**config.mk**
```make
export PLATFORM = ihp-sg13g2
export DESIGN_NAME = noc_input_buffer
export DESIGN_NICKNAME = d
export VERILOG_FILES = /design/src/rtl/noc_input_buffer.sv
export SDC_FILE = /design/constraint.sdc
export NUM_CORES = 1
export LEC_CHECK = 0
export ABC_AREA = 1
export BUFFER_PORTS_ARGS = -buffer_cell sg13g2_buf_2
export CAP_MARGIN = 25
export CORE_MARGIN = 20
export CORE_UTILIZATION = 42
export DETAILED_ROUTE_END_ITERATION = 8
export PLACE_DENSITY = 0.64
export SYNTH_ARGS = -nofsm -noshare
export SYNTH_HDL_FRONTEND = slang
export SYNTH_SLANG_ARGS = --single-unit
```
**constraint.sdc**
```tcl
create_clock -name clk_i -period 1.32 [get_ports clk_i]
set_clock_uncertainty 0.05 [all_clocks]
set_input_delay 0 -clock clk_i [delete_from_list [all_inputs] [get_ports clk_i]]
set_output_delay 0 -clock clk_i [all_outputs]
set_load 0.005 [all_outputs]
```
**src/rtl/noc_input_buffer.sv**
```systemverilog
// NoC router input port: flit FIFO with write-side packet framing check and a
// read-side FSM that requests a crossbar path on a head flit and holds it to the tail.
module noc_input_buffer #(
    parameter int DEPTH      = 4,
    parameter int DATA_WIDTH = 16
) (
    input  logic                         clk_i,
    input  logic                         rst_n_i,
    input  logic [DATA_WIDTH-1:0]        data_i,
    input  logic                         valid_i,
    output logic                         ready_o,
    output logic [DATA_WIDTH-1:0]        data_o,
    output logic                         flit_valid_o,
    output logic                         req_o,
    output logic [2:0]                   dst_x_o,
    output logic [2:0]                   dst_y_o,
    input  logic                         grant_i,
    input  logic                         out_ready_i,
    output logic [$clog2(DEPTH+1)-1:0]   count_o,
    output logic                         err_o,
    output logic [1:0]                   state_o
);

    localparam int AW = $clog2(DEPTH);
    localparam int CW = $clog2(DEPTH+1);

    localparam logic [1:0] FT_BODY   = 2'b00;
    localparam logic [1:0] FT_TAIL   = 2'b01;
    localparam logic [1:0] FT_HEAD   = 2'b10;
    localparam logic [1:0] FT_SINGLE = 2'b11;

    typedef enum logic [1:0] {
        IDLE = 2'd0,
        REQ  = 2'd1,
        FWD  = 2'd2
    } state_t;

    state_t                  state_q, state_d;
    logic [DATA_WIDTH-1:0]   mem_q [DEPTH];
    logic [AW-1:0]           wr_ptr_q, rd_ptr_q;
    logic [CW-1:0]           count_q;
    logic                    in_pkt_q;
    logic                    err_q;

    logic                    push, wr, pop, empty, legal;
    logic [1:0]              in_type, head_type;

    // Handshake: a flit transfers on any edge where valid_i && ready_o; ready_o
    // is !full from registered occupancy, so a pop never frees space in the same cycle.
    assign ready_o  = (count_q != CW'(DEPTH));
    assign empty    = (count_q == '0);
    assign push     = valid_i && ready_o;
    assign in_type  = data_i[DATA_WIDTH-1 -: 2];
    // Head/single (msb set) only outside a packet, body/tail only inside one.
    assign legal    = (data_i[DATA_WIDTH-1] != in_pkt_q);
    assign wr       = push && legal;

    assign data_o    = mem_q[rd_ptr_q];
    assign head_type = data_o[DATA_WIDTH-1 -: 2];
    assign dst_x_o   = data_o[13:11];
    assign dst_y_o   = data_o[10:8];
    assign count_o   = count_q;
    assign err_o     = err_q;
    assign state_o   = state_q;

    always_comb begin
        state_d      = state_q;
        req_o        = 1'b0;
        flit_valid_o = 1'b0;
        pop          = 1'b0;
        case (state_q)
            IDLE: begin
                if (!empty && data_o[DATA_WIDTH-1]) state_d = REQ;
            end
            REQ: begin
                req_o        = 1'b1;
                flit_valid_o = 1'b1;
                pop          = grant_i && out_ready_i;
                if (pop) state_d = (head_type == FT_SINGLE) ? IDLE : FWD;
            end
            FWD: begin
                req_o        = 1'b1;
                flit_valid_o = !empty;
                pop          = !empty && out_ready_i;
                if (pop && head_type == FT_TAIL) state_d = IDLE;
            end
            default: state_d = IDLE;
        endcase
    end

    // Storage is cleared on reset so flits of an aborted packet can never resurface.
    always_ff @(posedge clk_i or negedge rst_n_i) begin
        if (!rst_n_i) begin
            for (int i = 0; i < DEPTH; i++) mem_q[i] <= '0;
            wr_ptr_q <= '0;
            rd_ptr_q <= '0;
            count_q  <= '0;
            in_pkt_q <= 1'b0;
            err_q    <= 1'b0;
            state_q  <= IDLE;
        end else begin
            state_q <= state_d;
            err_q   <= push && !legal;
            if (wr) begin
                mem_q[wr_ptr_q] <= data_i;
                wr_ptr_q        <= wr_ptr_q + AW'(1);
                if (in_type == FT_HEAD) in_pkt_q <= 1'b1;
                else if (in_type == FT_TAIL) in_pkt_q <= 1'b0;
            end
            if (pop) rd_ptr_q <= rd_ptr_q + AW'(1);
            case ({wr, pop})
                2'b10:   count_q <= count_q + CW'(1);
                2'b01:   count_q <= count_q - CW'(1);
                default: count_q <= count_q;
            endcase
        end
    end

endmodule
```
==> results summary <==
The post-synthesis cell type count is 22. The synthesized instance count came out at around 400. The highest attainable clock frequency is 807.3 MHz. The insertion delay to the later sink of the worst-skew pair is ~330 ps. Relative to the synthesized area, the layout overhead comes to 24.69%. The total of warnings raised by yosys is 1. The final max-slew violation count is 0. The die is approximately 160 um wide. The first global-routing pass estimated roughly 19000 um of wire. The initial antenna violation count came out at 0. The max-cap check violation count is 0. STA classifies the critical path startpoint as a register. dfrbpq_1 takes more of the synthesized area than any other cell. The required time at the worst-slack endpoint is 1470 ps. 0 antenna diodes ended up in the layout. After floorplanning, the core was divided into 31 placement rows. On the worst path, the slowest cell contributes a delay of roughly 200 ps. The number of primary I/O pins came out at between 50 and 60. The total routed wirelength is around 12000 um. Cells fill 55.30% of the core in the end.

The CTS buffer count came out at 17. The wire-length estimate of the detail-placed layout is between 8000 and 9000 um. The first detailed-routing pass ran for 4 iterations. Setup violations remaining at the end of the flow were counted as 0. The slack of the worst reg-to-reg path came out at 80 ps. Setup repair after global routing could not meet its margin everywhere. The routed via count divided by cell count is ~5.7. Of the cells placed in the final design, the portion with a size suffix greater than 1 is around 21%.

The register bit count reported by yosys came out at 75. Before CTS, the worst setup slack after placement is between 1.5 and 2 ps. In the routed design, unresolved DRC markers number 0. The global placement routability congestion came out at between 0.5 and 0.6. The via count of the first global-routing pass is about 3100. The most repeated cell in the gate-level netlist after synthesis is nand2_1.

The worst pin sits at a relative slew slack of approximately nine tenths. For this design, the slowest cell found on the critical path is dfrbpq_2. The per-instance average area after synthesis came out at ~16 um2. The worst setup margin came out at 81.25 ps. The flow ran to the end, but the final reports show violations. In this run the clock root is driven by a buf_4.

The busiest metal layer after global routing is Metal2. The largest net degree at the start of global routing came out at 17. The sequential area share after synthesis came out at a little under three fifths.

The synthesized net count is 420. The number of buffer cells added on primary ports came out at around 50. The path class of the tightest hold or removal check is in -> async.

In the global route stage, Metal2 resource usage came out at ~16%. The length in cells of the worst reg-to-reg path came out at 10. The region available for standard cell placement spans between 10000 and 15000 um2. The worst register-to-register path begins at count_o[1]$_DFFE_PN0P_. The total via count in the routed design came out at approximately 3000. The final reports fail on max-fanout violations. The number of sinks handled by clock tree synthesis came out at between 70 and 80. Traced cell by cell, the critical path runs through nor2_2 > nand2_1 > nand2_2 > nor2b_2 > inv_2 > nor2_2 > nand2_2 > buf_2 > buf_2 > o21ai_1. After detailed routing, the average wire length per cell comes to about 23 um. The hold violation total from the final report came to 0.

The most frequently used flop master after synthesis is dfrbpq_1. The remaining global-route overflow is 0. The critical path class is reg -> reg. The share of the clock period used by the worst path is around 94%.

The maximum resistive drop on vdd is about 14000 uV. Global routing used between 6 and 7% of the available tracks across all layers. The arrival time at the worst endpoint is between 1000 and 1500 ps. The floorplan step defined a die boundary enclosing 26670 um2.

STA classifies the critical path endpoint as a register. The overall die height is ~160 um. In this run the critical register-to-register path is captured at mem_q[25]$_DFFE_PN0P_. In this run the worst path has a maximum fanout of 8. The slew at the pin closest to its max-slew limit is between 200 and 250 ps. No sink is reached through more buffers than the 2 on the longest clock path.

Global routing used 0% of the available Metal4 tracks. In this run the cell area measured after placement is 7004 um2. The starting density of the core is around 44%. Of the post-synthesis cell area, the dominant cell type holds between 50% and 60%. The post-route minimum period came out at around 1200 ps. The number of H-tree branching levels is 4.

The design received a total of 0 well taps at floorplan. After the first detailed-routing iteration, the DRC count stood at 105. The final hold slack came out at about 210 ps. The Metal3 global-route usage is roughly a tenth. The mapped netlist covers 6387 um2.

The accumulated negative setup slack came out at 0 ps. The number of nets in the final layout came out at 544. The power per standard cell area is between 1000 and 1500 nW/um2. The final antenna-violating net count came out at 0. Sorting the synthesized cells by how often they occur yields nand2_1 (117), dfrbpq_1 (75), o21ai_1 (72). The finished cells cover between 7000 and 8000 um2. The max-fanout violation count is 1. TritonCTS built the clock tree. The clock input transition at the sequential cells of the worst setup and hold paths is ~30 ps. Yosys attributes the largest share of cell area to dfrbpq_1 (58%), nand2_1 (13%), o21ai_1 (10%). For this design the static power due to leakage is about 450 nW.
## area by class of cell
cell class / count / area, um2
clock inverters: 5 / 27.22
repair buffers: 133 / 1404
inverters: 30 / 170.6
flip-flops and latches: 75 / 3678
clock buffers: 17 / 391.9
fillers: 805 / 6436
multi-input cells: 266 / 2292
## critical path: cells and delay by family (launching register included)
family	cells	cell delay (ps)
AND/OR/NAND/NOR	6	450
buffers and inverters	3	330
flip-flops	1	200
AO/OA/AOI/OAI	1	90
## metal layers
metal	up-vias	routed length [um]
Metal1	1619	-
Metal2	1361	6749
Metal3	23	5117
Metal4	0	116
Metal5	-	0
## state kept, by name, summed over array words and instances (netlist names)
| register | flops |
|---|---|
| mem_q | 64 |
| rd_ptr_q | 2 |
| err_o | 1 |
| in_pkt_q | 1 |
| state_o | 2 |
| wr_ptr_q | 2 |
| count_o | 3 |
## how the worst max path moves through the flow
stage                             from               endpoint  slack [ps]  cells after the start
2_1_floorplan   count_o[0]$_DFFE_PN0P_  mem_q[10]$_DFFE_PN0P_         240                      9
3_3_place_gp    count_o[1]$_DFFE_PN0P_   mem_q[7]$_DFFE_PN0P_          90                      9
3_5_place_dp    count_o[1]$_DFFE_PN0P_  mem_q[13]$_DFFE_PN0P_           2                      9
4_1_cts        rd_ptr_q[0]$_DFFE_PN0P_             data_o[10]          10                      6
5_1_grt         count_o[1]$_DFFE_PN0P_  mem_q[33]$_DFFE_PN0P_         -40                     10
6_report        count_o[1]$_DFFE_PN0P_  mem_q[25]$_DFFE_PN0P_          80                     10
## cell families after synthesis
logic type | Yosys count | share of synthesized area [%]
AOI/OAI and AO/OA | 118 | 17.21
xor gates and xnor gates | 7 | 1.591
buffers and inverters | 58 | 6.648
DFF | 75 | 57.53
muxes | 1 | 0.2841
and+or+nand+nor | 140 | 16.73
## repair_timing
action | CTS | global route
endpoints found under the setup margin | 15 | 68
hold buffers | 23 | 0
gates resized for setup | 8 | 18
setup buffers | 0 | 9
pin swaps | 0 | 6
gates cloned | 0 | 0
hold endpoints to repair | 76 | 0
## cell usage in the layout, fill, tap and decap left out
| master | count |
|---|---|
| mux2_1 | 1 |
| inv_1 | 33 |
| nor2b_1 | 1 |
| buf_4 | 12 |
| nor2_2 | 4 |
| inv_2 | 1 |
| nand2b_1 | 1 |
| xor2_1 | 2 |
| nand2_1 | 117 |
| nand3_1 | 7 |
| a21o_1 | 1 |
| xnor2_1 | 5 |
| dfrbpq_2 | 2 |
| buf_8 | 18 |
| a21oi_1 | 31 |
| nor2b_2 | 1 |
| buf_2 | 65 |
| o21ai_1 | 72 |
| dlygate4sd3_1 | 23 |
| inv_4 | 1 |
| a22oi_1 | 14 |
| nor2_1 | 3 |
| and2_1 | 1 |
| dfrbpq_1 | 73 |
| nand2_2 | 5 |
| buf_1 | 32 |
## report_power, final
group,switching (mW),internal (mW)
Combinational,1.49,1.28
Clock,0.589,0.922
Sequential,0.356,4.47
## per-stage QoR
| step | power (mW) | instances |
|---|---|---|
| after detailed placement | 7.412 | 472 |
| after floorplan | 6.336 | 399 |
| after global routing | 9.657 | 526 |
| after global placement | 7.337 | 472 |
| final | 9.108 | 526 |
| after CTS | 9.049 | 517 |
(Power assumes the default switching activity.)
